**src/rtl/popcount_stream_pkg.sv**
```systemverilog
// Shared types and helpers for the streaming population counter.
// Holds the count mode, the partial-sum width rule and the saturating add.
package popcount_stream_pkg;

  typedef enum logic {
    COUNT_ONES  = 1'b0,
    COUNT_ZEROS = 1'b1
  } mode_t;

  // Widest accumulator the saturating adder supports.
  localparam int unsigned ACC_MAX_W = 64;

  // Bits needed to hold a count of 0..width inclusive.
  function automatic int unsigned psum_width(input int unsigned width);
    return $clog2(width) + 1;
  endfunction

  // Returns {ovf, sum}; sum clamps to 2^acc_width-1 when the true sum exceeds it.
  function automatic logic [ACC_MAX_W:0] sat_add(input logic [ACC_MAX_W-1:0] a,
                                                 input logic [ACC_MAX_W-1:0] b,
                                                 input int unsigned          acc_width);
    logic [ACC_MAX_W:0] lim;
    logic [ACC_MAX_W:0] sum;
    if (acc_width >= ACC_MAX_W) lim = {1'b0, {ACC_MAX_W{1'b1}}};
    else lim = ((ACC_MAX_W+1)'(1) << acc_width) - (ACC_MAX_W+1)'(1);
    sum = {1'b0, a} + {1'b0, b};
    if (sum > lim) return {1'b1, lim[ACC_MAX_W-1:0]};
    return {1'b0, sum[ACC_MAX_W-1:0]};
  endfunction

endpackage

```
**src/rtl/popcount_chunk_pipe.sv**
```systemverilog
// Chunked popcount pipeline: stage k adds the ones in chunk k-1 to a running
// partial sum, carrying only the still-uncounted upper chunks forward.
module popcount_chunk_pipe
  import popcount_stream_pkg::*;
#(
  parameter int unsigned WIDTH         = 128,
  parameter int unsigned PIPELINE_SIZE = 16,
  parameter int unsigned PSW           = psum_width(WIDTH)
) (
  input  logic             clk_i,
  input  logic             arst_n_i,
  input  logic             en_i,
  input  logic             in_val_i,
  input  logic             in_first_i,
  input  logic             in_last_i,
  input  logic [WIDTH-1:0] in_data_i,
  output logic             out_val_o,
  output logic             out_first_o,
  output logic             out_last_o,
  output logic [PSW-1:0]   out_cnt_o
);

  localparam int unsigned PC = WIDTH / PIPELINE_SIZE;

  function automatic logic [PSW-1:0] chunk_count(input logic [PIPELINE_SIZE-1:0] chunk);
    logic [PSW-1:0] n;
    n = '0;
    for (int i = 0; i < int'(PIPELINE_SIZE); i++) n = n + PSW'(chunk[i]);
    return n;
  endfunction

  for (genvar k = 1; k <= int'(PC); k++) begin : g_stage
    localparam int unsigned IN_W = WIDTH - (k - 1) * PIPELINE_SIZE;

    logic [IN_W-1:0] d_in;
    logic [PSW-1:0]  s_in;
    logic            v_in, f_in, l_in;
    logic [PSW-1:0]  psum_q;
    logic            val_q, first_q, last_q;

    if (k == 1) begin : g_head
      assign d_in = in_data_i;
      assign s_in = '0;
      assign v_in = in_val_i;
      assign f_in = in_first_i;
      assign l_in = in_last_i;
    end else begin : g_link
      assign d_in = g_stage[k-1].g_rest.rest_q;
      assign s_in = g_stage[k-1].psum_q;
      assign v_in = g_stage[k-1].val_q;
      assign f_in = g_stage[k-1].first_q;
      assign l_in = g_stage[k-1].last_q;
    end

    // NOTE: sequential state uses <= so every stage samples the previous
    // stage's old value on the same edge, regardless of block order.
    always_ff @(posedge clk_i or negedge arst_n_i) begin
      if (!arst_n_i) val_q <= 1'b0;
      else if (en_i) val_q <= v_in;
    end

    // NOTE: only valid bits are reset; payload is qualified by valid, so
    // leaving it unreset saves reset routing without changing behaviour.
    always_ff @(posedge clk_i) begin
      if (en_i) begin
        psum_q  <= s_in + chunk_count(d_in[PIPELINE_SIZE-1:0]);
        first_q <= f_in;
        last_q  <= l_in;
      end
    end

    if (k < int'(PC)) begin : g_rest
      logic [IN_W-PIPELINE_SIZE-1:0] rest_q;
      always_ff @(posedge clk_i) begin
        if (en_i) rest_q <= d_in[IN_W-1:PIPELINE_SIZE];
      end
    end
  end

  assign out_val_o   = g_stage[PC].val_q;
  assign out_first_o = g_stage[PC].first_q;
  assign out_last_o  = g_stage[PC].last_q;
  assign out_cnt_o   = g_stage[PC].psum_q;

endmodule

```
**src/rtl/popcount_stream.sv**
```systemverilog
// Streaming popcount with packet accumulation, count-zeros mode, saturation
// and full backpressure; one result per packet, emitted on its last beat.
module popcount_stream
  import popcount_stream_pkg::*;
#(
  parameter int unsigned WIDTH         = 128,
  parameter int unsigned PIPELINE_SIZE = 16,
  parameter int unsigned ACC_WIDTH     = 32
) (
  input  logic                 clk_i,
  input  logic                 arst_n_i,
  input  logic [WIDTH-1:0]     data_i,
  input  logic                 data_val_i,
  input  logic                 data_first_i,
  input  logic                 data_last_i,
  input  logic                 mode_i,
  output logic                 data_ready_o,
  output logic [ACC_WIDTH-1:0] data_o,
  output logic                 ovf_o,
  output logic                 data_val_o,
  input  logic                 data_ready_i
);

  localparam int unsigned PSW = psum_width(WIDTH);

  if (WIDTH % PIPELINE_SIZE != 0) begin : g_bad_width
    $error("popcount_stream: WIDTH must be a multiple of PIPELINE_SIZE");
  end
  if (ACC_WIDTH < PSW || ACC_WIDTH > ACC_MAX_W) begin : g_bad_acc
    $error("popcount_stream: ACC_WIDTH must be in [clog2(WIDTH)+1, 64]");
  end

  // The whole pipeline freezes while a result waits on the consumer.
  logic en;
  assign en           = !(data_val_o && !data_ready_i);
  assign data_ready_o = en;

  mode_t            mode_q, beat_mode;
  logic             s0_val, s0_first, s0_last;
  logic [WIDTH-1:0] s0_data;

  assign beat_mode = data_first_i ? mode_t'(mode_i) : mode_q;

  always_ff @(posedge clk_i or negedge arst_n_i) begin
    if (!arst_n_i) begin
      s0_val <= 1'b0;
      mode_q <= COUNT_ONES;
    end else if (en) begin
      s0_val <= data_val_i;
      if (data_val_i && data_first_i) mode_q <= mode_t'(mode_i);
    end
  end

  always_ff @(posedge clk_i) begin
    if (en) begin
      s0_data  <= (beat_mode == COUNT_ZEROS) ? ~data_i : data_i;
      s0_first <= data_first_i;
      s0_last  <= data_last_i;
    end
  end

  logic           p_val, p_first, p_last;
  logic [PSW-1:0] p_cnt;

  popcount_chunk_pipe #(
    .WIDTH         (WIDTH),
    .PIPELINE_SIZE (PIPELINE_SIZE),
    .PSW           (PSW)
  ) u_pipe (
    .clk_i       (clk_i),
    .arst_n_i    (arst_n_i),
    .en_i        (en),
    .in_val_i    (s0_val),
    .in_first_i  (s0_first),
    .in_last_i   (s0_last),
    .in_data_i   (s0_data),
    .out_val_o   (p_val),
    .out_first_o (p_first),
    .out_last_o  (p_last),
    .out_cnt_o   (p_cnt)
  );

  logic [ACC_WIDTH-1:0] acc_q, acc_base, beat_sum, fin_cnt_q;
  logic                 acc_ovf_q, beat_ovf, fin_val_q, fin_ovf_q;
  logic [ACC_MAX_W:0]   sum_ext;

  // NOTE: every always_comb output gets a default first, so no path can
  // leave it unassigned and infer a latch.
  always_comb begin
    acc_base = p_first ? '0 : acc_q;
    sum_ext  = sat_add(ACC_MAX_W'(acc_base), ACC_MAX_W'(p_cnt), ACC_WIDTH);
    beat_sum = sum_ext[ACC_WIDTH-1:0];
    beat_ovf = sum_ext[ACC_MAX_W] | (!p_first && acc_ovf_q);
  end

  // Upper sum bits are zero by construction once clamped to ACC_WIDTH.
  if (ACC_WIDTH < ACC_MAX_W) begin : g_hi
    logic unused_hi;
    assign unused_hi = |sum_ext[ACC_MAX_W-1:ACC_WIDTH];
  end

  always_ff @(posedge clk_i or negedge arst_n_i) begin
    if (!arst_n_i) begin
      acc_q      <= '0;
      acc_ovf_q  <= 1'b0;
      fin_val_q  <= 1'b0;
      fin_cnt_q  <= '0;
      fin_ovf_q  <= 1'b0;
      data_val_o <= 1'b0;
      data_o     <= '0;
      ovf_o      <= 1'b0;
    end else if (en) begin
      fin_val_q <= p_val && p_last;
      if (p_val) begin
        if (p_last) begin
          acc_q     <= '0;
          acc_ovf_q <= 1'b0;
          fin_cnt_q <= beat_sum;
          fin_ovf_q <= beat_ovf;
        end else begin
          acc_q     <= beat_sum;
          acc_ovf_q <= beat_ovf;
        end
      end
      data_val_o <= fin_val_q;
      if (fin_val_q) begin
        data_o <= fin_cnt_q;
        ovf_o  <= fin_ovf_q;
      end
    end
  end

endmodule

```
**config.mk**
```make
export PLATFORM = ihp-sg13g2
export DESIGN_NAME = popcount_stream
export DESIGN_NICKNAME = d
export VERILOG_FILES = /design/src/rtl/popcount_stream_pkg.sv /design/src/rtl/popcount_chunk_pipe.sv /design/src/rtl/popcount_stream.sv
export SDC_FILE = /design/constraint.sdc
export NUM_CORES = 1
export LEC_CHECK = 0
export BUFFER_PORTS_ARGS = -buffer_cell sg13g2_buf_4
export CORE_MARGIN = 22
export CORE_UTILIZATION = 61
export CTS_CLUSTER_DIAMETER = 80
export DETAILED_ROUTE_END_ITERATION = 7
export PLACE_DENSITY = 0.82
export SLEW_MARGIN = 0
export SYNTH_ARGS = -nofsm -noshare
export SYNTH_HDL_FRONTEND = slang
export SYNTH_SLANG_ARGS = --single-unit
```
**constraint.sdc**
```tcl
create_clock -name clk_i -period 2.6 [get_ports clk_i]
set_input_delay 0.52 -clock clk_i [delete_from_list [all_inputs] [get_ports clk_i]]
set_output_delay 0.52 -clock clk_i [all_outputs]
set_load 0.01 [all_outputs]
```
==> results of run 1 <==
## how the worst max path moves through the flow
| stage | slack [ns] | cells after the start | end | from |
|---|---|---|---|---|
| after floorplan | 0.39 | 14 | u_pipe.g_stage[4].psum_q[5] | u_pipe.g_stage[3].g_rest.rest_q[10] |
| after global placement | 0.22 | 12 | u_pipe.g_stage[6].psum_q[6] | u_pipe.g_stage[5].g_rest.rest_q[2] |
| after detailed placement | 0.13 | 12 | u_pipe.g_stage[6].psum_q[7] | u_pipe.g_stage[5].g_rest.rest_q[2] |
| after CTS | 0.09 | 12 | u_pipe.g_stage[6].psum_q[7] | u_pipe.g_stage[5].g_rest.rest_q[1] |
| after global routing | 0.001 | 12 | u_pipe.g_stage[4].psum_q[5] | u_pipe.g_stage[3].g_rest.rest_q[1] |
| final | 0.20 | 12 | u_pipe.g_stage[4].psum_q[5] | u_pipe.g_stage[3].g_rest.rest_q[1] |
## critical path: stages, from the launching register on
cell and delay [ns]:
dfrbpq_1 0.25, xor2_1 0.18, xnor2_1 0.26, or2_1 0.15, mux2_1 0.14, mux2_2 0.20
nor4_2 0.13, xnor2_1 0.16, a221oi_1 0.26, a21oi_2 0.08, nor4_2 0.23, or4_1 0.14
nand4_1 0.09
## metrics by stage
step	instance area (um2)	hold slack, ns
2_1_floorplan	75200	0.258
3_3_place_gp	75900	0.271
3_5_place_dp	75900	0.275
4_1_cts	81800	0.279
5_1_grt	81900	0.284
6_report	81900	0.279
## Yosys cell counts, types with 38 or more instances
cell,number,area [um2]
nand3_1,88,798
xnor2_1,319,4630
o21ai_1,337,3060
nor3_1,39,354
inv_1,82,446
and2_1,45,408
xor2_1,55,798
dfrbpq_1,763,37400
a21o_1,64,813
buf_2,61,553
nand2_1,363,2630
a21oi_1,139,1260
a221oi_1,38,552
nor2_1,155,1120
buf_1,294,2130
or2_1,42,381
mux2_1,499,9050
nand4_1,45,490
a22oi_1,51,553
## final cells by class
cell class | count | area (um2)
sequential | 763 | 37400
inverter | 84 | 461
clock inverter | 5 | 41.7
fill | 4791 | 32200
tie | 652 | 4730
multi-input combinational | 2447 | 29000
clock buffer | 129 | 5850
timing repair buffer | 440 | 4500
## routing by layer
layer / vias to the layer above / global-route usage
Metal5: - / 0
Metal4: 2 / 0.000713
Metal3: 356 / 0.131
Metal2: 10900 / 0.229
Metal1: 14100 / -
## flip-flops by register name (all words and copies together) (netlist names), 7 cells and up
| signal | flops |
|---|---|
| u_pipe.g_stage.g_rest.rest_q | 448 |
| u_pipe.g_stage.last_q | 7 |
| fin_cnt_q | 32 |
| u_pipe.out_cnt_o | 8 |
| u_pipe.g_stage.val_q | 7 |
| s0_data | 128 |
| acc_q | 32 |
| u_pipe.g_stage.psum_q | 50 |
| u_pipe.g_stage.first_q | 7 |
| data_o | 32 |
## logic make-up (layout without fill, tap and decap cells)
group / after synthesis / in the layout / synth area share
AND/OR/NAND/NOR: 935 / 935 / 0.115
AO/OA/AOI/OAI: 636 / 636 / 0.0900
other: 1 / 652 / 0.000103
buffers and inverters: 489 / 658 / 0.0581
flip-flops: 763 / 763 / 0.531
XOR/XNOR: 374 / 374 / 0.0771
multiplexers: 502 / 502 / 0.129
## what timing repair did
action                                  in CTS  in global routing
setup buffers                                0                 11
endpoints found under the setup margin       0                 15
endpoints found under the hold margin        0                  0
resized for setup                            0                  3
hold buffers                                 0                  0
==> run_results.csv, run 1 <==
group,metric,value,unit
finish,syn2layout_area_growth,16.3,%
yosys,ys_seq_area_frac,0.531,
critical_path,criticalPathCategory,"reg2reg",
yosys,ys_seq_elements,763,
yosys,synthCells,3700,
placement,dp.cells,4375,
global_route,grt_pass1_vias,26300,
yosys,synthFlopType,"dfrbpq_1",
placement,place_hpwl,74600,um
sta,drv_fanout,1,
critical_path,r2r_end,"u_pipe.g_stage[4].psum_q[5]",
sta,relSlewSlack,0.833,
die,die_area,147000,um2
die,die_w,384,um
drt,first_pass_iters,5,
critical_path,startpoint_type,"register",
hold_path,hold_end,"s0_data[72]",
drt,wl_metal2,57500,um
die,io_pins,170,
die,rows,89,
sta,hold_violations,0,
finish,final_cell_mix,"dfrbpq_1, tiehi, mux2_1",
yosys,yosys_warnings,1,
clock_tree,cts.clk_slew.worst_paths,0.02,ns
job,drv_cap,0,
outcome,outcome,"finished with violations",
finish,n_antenna_cell,0,
clock_tree,htree_levels,4,
sta,setup_ws,0.197,ns
die,core,114000,um2
critical_path,required,2.82,ns
sta,setup_violations,0,
clock_tree,cts_root_buf,"buf_16",
global_route,track_usage,0.0878,
drt,ant_nets,0,
global_route,grt_pass1_wl,163000,um
drt,via_per_inst,5.63,
die,start_util,0.617,
finish,instances_no_fill,4520,
clock_tree,clkSinkCount,763,
global_route,antenna_found_initial,0,
finish,drive_above_1_share,0.0790,
drt,wire_per_inst,22.1,um
drt,wl,100000,um
critical_path,arrival,2.62,ns
drt,wl_metal3,40800,um
hold_path,min_path_cells,2,
die,die_y,384,um
placement,port_buffers,169,
clock_tree,cts_tree,"built",
clock_tree,cts-buffers-inserted,114,
critical_path,r2r_slack,0.20,ns
finish,final_common_cell,"dfrbpq_1",
sta,clock.fmax,416,MHz
sta,min_period,2.40,ns
global_route,grt_overflow,0,
critical_path,crit-reg2reg-launch,"u_pipe.g_stage[3].g_rest.rest_q[1]",
drt,top_layer_used,"Metal5",
clock_tree,clk_path_buf_depth,3,
drt,remaining_drc_errors,0,
critical_path,cp_max_fo,7,
drt,wl_metal4,1810,um
clock_tree,clk_latency,0.35,ns
sta,rsz0062_at_grt,"no",
hold_path,holdCritStartpoint,"s0_data[72]",
yosys,syn_area,70400,um2
sta,fin_skew,0.00858,ns
placement,place_congestion,0.512,
yosys,avgSynthCellArea,19.0,um2
finish,final_core_util,0.718,
outcome,violations,"max-fanout violations",
placement,dp_worst_setup_slack,0.130,ns
drt,drtIter0Drc,1029,
die,well_tap_count,0,
finish,nets,4637,
yosys,ys_types,41,
sta,setup_tns,0,ns
sta,drv_slew,0,
critical_path,r2r_cells,12,
sta,tightestPinTransition,0.418,ns
critical_path,endpoint_kind,"register",
global_route,grt_max_degree,17,
drt,vias,25400,
sta,fin_crit_sh,0.924,
hold_path,hold_path_class,"reg2reg",
Power of run 1 is left out: the tool's default activity adds up to more than one toggle a clock period on the data nets, which glitch-free logic cannot reach.
==> inputs of run 2 (changes only) <==
- ABC_AREA: unset -> 1
- PLACE_DENSITY: 0.82 -> 0.83
==> run_results.csv, run 2 <==
group,metric,value,unit
outcome,outcome,"finished with violations",
outcome,violations,"max-fanout violations, negative setup slack",
critical_path,worst_path_largest_cell_delay,0.21,ns
die,die_y,371,um
yosys,ys_types,32,
drt,drtIter0Drc,991,
finish,nFillCells,4288,
global_route,grt_pass1_wl,157000,um
placement,place_congestion,0.492,
drt,ant_nets,0,
finish,top_register,"u_pipe.g_stage.g_rest.rest_q",
sta,clock.fmax,362,MHz
yosys,avgSynthCellArea,18.3,um2
sta,setup_violations,62,
yosys,syn_area,65400,um2
global_route,grt_pass1_vias,25500,
sta,hold_violations,0,
drt,first_pass_iters,4,
clock_tree,cts_tree,"built",
placement,place_hpwl,72000,um
clock_tree,cts.hold.buffers_added,0,
die,start_util,0.615,
global_route,antenna_found_initial,0,
finish,final_cell_mix,"dfrbpq_1, tiehi, nand2_1",
yosys,ys_seq_area_frac,0.572,
sta,setup_ws,-0.162,ns
sta,rsz0062_at_grt,"yes",
critical_path,r2r_slack,-0.16,ns
sta,whs,0.285,ns
die,die_w,371,um
critical_path,crit-reg2reg-launch,"u_pipe.out_first_o",
finish,drive_above_1_share,0.118,
die,rows,86,
critical_path,required,2.82,ns
finish,largest_reg_flops,448,
critical_path,cpMaxStageDelayCell,"dfrbpq_2",
hold_path,holdCritStartpoint,"u_pipe.g_stage[1].g_rest.rest_q[32]",
critical_path,criticalPathCategory,"reg2reg",
sta,fin_crit_sh,1.06,
sta,relSlewSlack,0.828,
die,io_pins,170,
critical_path,cp_max_fo,7,
critical_path,critPathLaunch,"u_pipe.out_first_o",
yosys,ys_seq_elements,763,
die,die_area,138000,um2
clock_tree,htree_levels,4,
yosys,yosys_warnings,1,
drt,vias,25000,
sta,tightestPinTransition,0.431,ns
clock_tree,clkSinkCount,763,
finish,reg_top3,"u_pipe.g_stage.g_rest.rest_q (448), s0_data (128), u_pipe.g_stage.psum_q (50)",
job,drv_cap,0,
critical_path,startpoint_type,"register",
yosys,synth_top_area_cell,"dfrbpq_1",
critical_path,r2r_end,"fin_cnt_q[17]",
yosys,netlist.area_leader.share,0.572,
critical_path,cpMostUsedCell,"nand2_2",
critical_path,arrival,2.98,ns
finish,nets,4848,
yosys,synth_commonest_cells,"dfrbpq_1, nand2_1, mux2_1",
sta,drv_slew,0,
drt,wl,98800,um
critical_path,r2r_cells,27,
clock_tree,cts_root_buf,"buf_16",
hold_path,hold_end,"u_pipe.g_stage[1].g_rest.rest_q[32]",
finish,final_common_cell,"dfrbpq_1",
die,well_tap_count,0,
yosys,yosys-top-cells-area,"dfrbpq_1, mux2_1, nand2_1",
clock_tree,clk_latency,0.36,ns
drt,wire_per_inst,21.0,um
drt,via_per_inst,5.30,
critical_path,cp_num_buf_inv,5,
clock_tree,clk_path_buf_depth,3,
finish,syn2layout_area_growth,21.9,%
sta,fin_skew,0.0222,ns
clock_tree,cts.clk_slew.worst_paths,0.02,ns
critical_path,endpoint_kind,"register",
finish,layout.area.seq,37400,um2
yosys,synthCells,3574,
yosys,synthFlopType,"dfrbpq_1",
drt,remaining_drc_errors,0,
yosys,yosysMostFrequentCell,"dfrbpq_1",
sta,min_period,2.76,ns
die,core,106000,um2
global_route,grt_max_degree,17,
placement,port_buffers,169,
finish,multi_input_area,25200,um2
hold_path,min_path_cells,2,
finish,n_antenna_cell,0,
global_route,grt_overflow,0,
sta,drv_fanout,1,
critical_path,crit_family,"simple AND/OR/NAND/NOR gates",
global_route,track_usage,0.0918,
clock_tree,cts-buffers-inserted,113,
hold_path,hold_path_class,"reg2reg",
[run 2: changes by cell type after synthesis, moves of 42 or more]
cell	previous run	this run
buf_2	61	13
nand2_2	6	102
buf_1	294	158
a21o_1	64	0
a22oi_1	51	127
nand2_1	363	517
o21ai_1	337	221
xnor2_1	319	183
and2_1	45	3
a21oi_1	139	288
nand2b_1	35	171
inv_1	82	307
mux2_1	499	343
[run 2: cells by family after synthesis]
family          Yosys count  synth area share
other cells               1          0.000111
buf+inv                 490            0.0496
flops                   763             0.572
simple gates           1109             0.140
xor+xnor                231            0.0513
mux                     343            0.0952
compound gates          637            0.0920
[run 2: per-layer routing]
metal / part of all wire / vias up / track usage / routed length [um]
Metal1: - / 14000 / - / -
Metal2: 0.59 / 10600 / 0.242 / 57800
Metal3: 0.39 / 370 / 0.135 / 39000
Metal4: 0.020 / 0 / 0.000491 / 1990
Metal5: 0 / - / 0 / 0
[run 2: layout make-up]
type                            count  share of cell area
Sequential cell                   763               0.469
Inverter                          309              0.0213
Multi-Input combinational cell   2320               0.316
Clock buffer                      114              0.0649
Tie cell                          652              0.0594
Timing Repair Buffer              554              0.0689
[run 2: timing repair]
item	in CTS	in global routing
gates resized for setup	3	145
setup buffers	6	88
pin swaps	5	99
setup endpoints to repair	56	93
[run 2: worst max path at each step]
stage / slack, ns / end / cells past startpoint
6_report: -0.16 / fin_cnt_q[17] / 27
2_1_floorplan: 0.04 / acc_q[29] / 29
4_1_cts: 0.002 / acc_q[7] / 27
3_5_place_dp: -0.09 / fin_cnt_q[21] / 26
5_1_grt: -0.38 / acc_q[5] / 27
3_3_place_gp: 0.08 / fin_cnt_q[23] / 24
[run 2: tightest hold or removal path, delay by kind of cell (launching register included)]
kind,cells,cell delay [ns]
simple gates,1,0.04
flops,1,0.17
compound gates,1,0.04
[run 2: stage by stage]
step	util	cells	worst slack [ns]	TNS [ns]	cell area [um2]
global route	0.750	4712	-0.376	-23.00	79700
finish	0.750	4712	-0.162	-8.42	79700
global placement	0.689	4505	0.0803	0	73200
floorplan	-	4225	0.0424	0	70100
CTS	0.738	4625	0.00199	0	78500
detailed placement	0.689	4505	-0.0888	-2.90	73200
Power of run 2 is left out for the same reason.
==> inputs of run 3 (changes only) <==
- CORE_UTILIZATION: 61 -> 60
- PLACE_DENSITY: 0.83 -> 0.82
- SYNTH_HIERARCHICAL: unset -> 1
==> run_results.csv, run 3 <==
group,metric,value,unit
job,drv_cap,0,
die,start_util,0.608,
global_route,antenna_found_initial,0,
yosys,yosys_warnings,4,
drt,top_layer_used,"Metal4",
clock_tree,clk_latency,0.35,ns
critical_path,arrival,2.87,ns
clock_tree,cts-buffers-inserted,113,
finish,final_area,78200,um2
hold_path,hold_path_class,"reg2reg",
finish,top_register,"u_pipe/g_stage.g_rest.rest_q",
critical_path,startpoint_type,"register",
sta,drv_fanout,1,
finish,reg_top3,"u_pipe/g_stage.g_rest.rest_q (448), s0_data (128), u_pipe/g_stage.psum_q (50)",
drt,wl_metal4,1300,um
clock_tree,htree_levels,4,
global_route,grt_pass1_wl,151000,um
clock_tree,cts_root_buf,"buf_16",
critical_path,cp_max_fo,6,
drt,wl,93200,um
yosys,synthCells,3559,
critical_path,worst_path_largest_cell_delay,0.21,ns
sta,hold_violations,0,
die,die_y,373,um
drt,wl_metal3,38800,um
finish,syn2layout_area_growth,20.6,%
die,rows,86,
finish,final_common_cell,"dfrbpq_1",
global_route,grt_max_degree,17,
outcome,violations,"max-fanout violations, negative setup slack",
global_route,grt_pass1_vias,24700,
clock_tree,cts.clk_slew.worst_paths,0.03,ns
critical_path,cp_num_buf_inv,15,
yosys,ys_seq_elements,763,
outcome,outcome,"finished with violations",
placement,place_hpwl,69200,um
drt,via_per_inst,5.17,
clock_tree,clk_path_buf_depth,3,
drt,first_pass_iters,5,
clock_tree,cts.hold.buffers_added,0,
yosys,yosysMostFrequentCell,"dfrbpq_1",
critical_path,endpoint_kind,"register",
critical_path,cpMaxStageDelayCell,"dfrbpq_2",
sta,setup_violations,2,
yosys,ys_types,35,
yosys,avgSynthCellArea,18.2,um2
sta,fin_skew,0.00756,ns
drt,vias,24000,
sta,setup_ws,-0.0383,ns
finish,largest_reg_flops,448,
drt,wl_metal2,53100,um
drt,ant_nets,0,
yosys,syn_area,64900,um2
sta,relSlewSlack,0.887,
critical_path,cpMostUsedCell,"buf_1",
placement,port_buffers,169,
die,well_tap_count,0,
drt,wire_per_inst,20.1,um
clock_tree,clkSinkCount,763,
yosys,yosys-top-cells-area,"dfrbpq_1, mux2_1, xnor2_1",
placement,placed_cell_area,72500,um2
critical_path,criticalPathCategory,"reg2reg",
critical_path,required,2.83,ns
yosys,synth_commonest_cells,"dfrbpq_1, nand2_1, a21oi_1",
sta,setup_tns,-0.0652,ns
finish,final_cell_mix,"dfrbpq_1, tiehi, nand2_1",
die,die_w,373,um
die,io_pins,170,
finish,n_antenna_cell,0,
global_route,grt_overflow,0,
drt,drtIter0Drc,951,
yosys,synthFlopType,"dfrbpq_1",
sta,fin_crit_sh,1.01,
placement,dp_worst_setup_slack,-0.0768,ns
global_route,track_usage,0.0877,
sta,rsz0062_at_grt,"yes",
yosys,ys_seq_area_frac,0.576,
yosys,netlist.area_leader.share,0.576,
sta,min_period,2.64,ns
yosys,synth_top_area_cell,"dfrbpq_1",
drt,remaining_drc_errors,0,
sta,tightestPinTransition,0.282,ns
sta,drv_slew,0,
finish,nets,4773,
die,core,107000,um2
die,die_area,139000,um2
sta,clock.fmax,379,MHz
finish,drive_above_1_share,0.102,
clock_tree,cts_tree,"built",
placement,place_congestion,0.508,
critical_path,crit_family,"buffers and inverters",
-- run 3: cell types whose count changed after synthesis, moves of 18 or more --
cell      before  now
nand2b_1     171   31
nor2_1       142  304
a22oi_1      127    2
xnor2_1      183  305
mux2_1       343  268
nand3_1       79   97
inv_1        307  255
a21oi_1      288  308
nand2_1      517  558
-- run 3: logic make-up (layout without fill, tap and decap cells) --
| family | count (synthesis) | after routing | synth area share |
|---|---|---|---|
| AO/OA/AOI/OAI | 531 | 531 | 0.0753 |
| AND/OR/NAND/NOR | 1199 | 1199 | 0.148 |
| multiplexers | 268 | 268 | 0.0750 |
| XOR/XNOR | 347 | 347 | 0.0776 |
| buffers and inverters | 449 | 878 | 0.0480 |
| flip-flops | 763 | 763 | 0.576 |
| other | 2 | 652 | 0.000224 |
-- run 3: what timing repair did --
action                     CTS  global route
pin swaps                    1            29
resized for setup            3            28
setup buffers                4            49
setup endpoints to repair   36            74
-- run 3: metrics by stage --
stage | util | hold slack [ns] | std cells
floorplan | - | 0.267 | 4209
global placement | 0.680 | 0.273 | 4470
detailed placement | 0.680 | 0.278 | 4470
CTS | 0.728 | 0.279 | 4589
global route | 0.733 | 0.284 | 4638
finish | 0.733 | 0.283 | 4638
-- run 3: worst register-to-register path, delay by kind of cell, from the launching register on --
family | cells | stage delay, ns
AOI/OAI and AO/OA | 2 | 0.28
buffers and inverters | 15 | 1.03
DFF | 1 | 0.21
and+or+nand+nor | 14 | 1.03
-- run 3: routing by layer --
layer	up-vias	track usage
Metal1	13600	-
Metal2	10100	0.223
Metal3	246	0.137
Metal4	0	0
Metal5	-	0
-- run 3: final cells by class --
type | count | area [um2]
fillers | 4398 | 28500
tie cells | 652 | 4730
clock buffers | 114 | 5150
repair buffers | 500 | 5070
flip-flops and latches | 763 | 37400
inverters | 263 | 1460
clock inverters | 1 | 7.26
multi-input cells | 2345 | 24400
-- run 3: worst paths after layout --
| check | startpoint | end | slack, ns | cells after the start |
|---|---|---|---|---|
| min in group asynchronous | arst_n_i | fin_cnt_q[11] | 0.38 | 1 |
| setup reg to reg | u_pipe/out_first_o | acc_q[10] | -0.04 | 31 |
| hold reg to reg | s0_data[70] | u_pipe/g_stage[1].g_rest.rest_q[54] | 0.28 | 2 |
| hold / removal | s0_data[70] | u_pipe/g_stage[1].g_rest.rest_q[54] | 0.28 | 2 |
| max in group asynchronous | arst_n_i | data_o[25] | 1.52 | 4 |
| setup / recovery | u_pipe/out_first_o | acc_q[10] | -0.04 | 31 |
Power of run 3 is left out for the same reason.
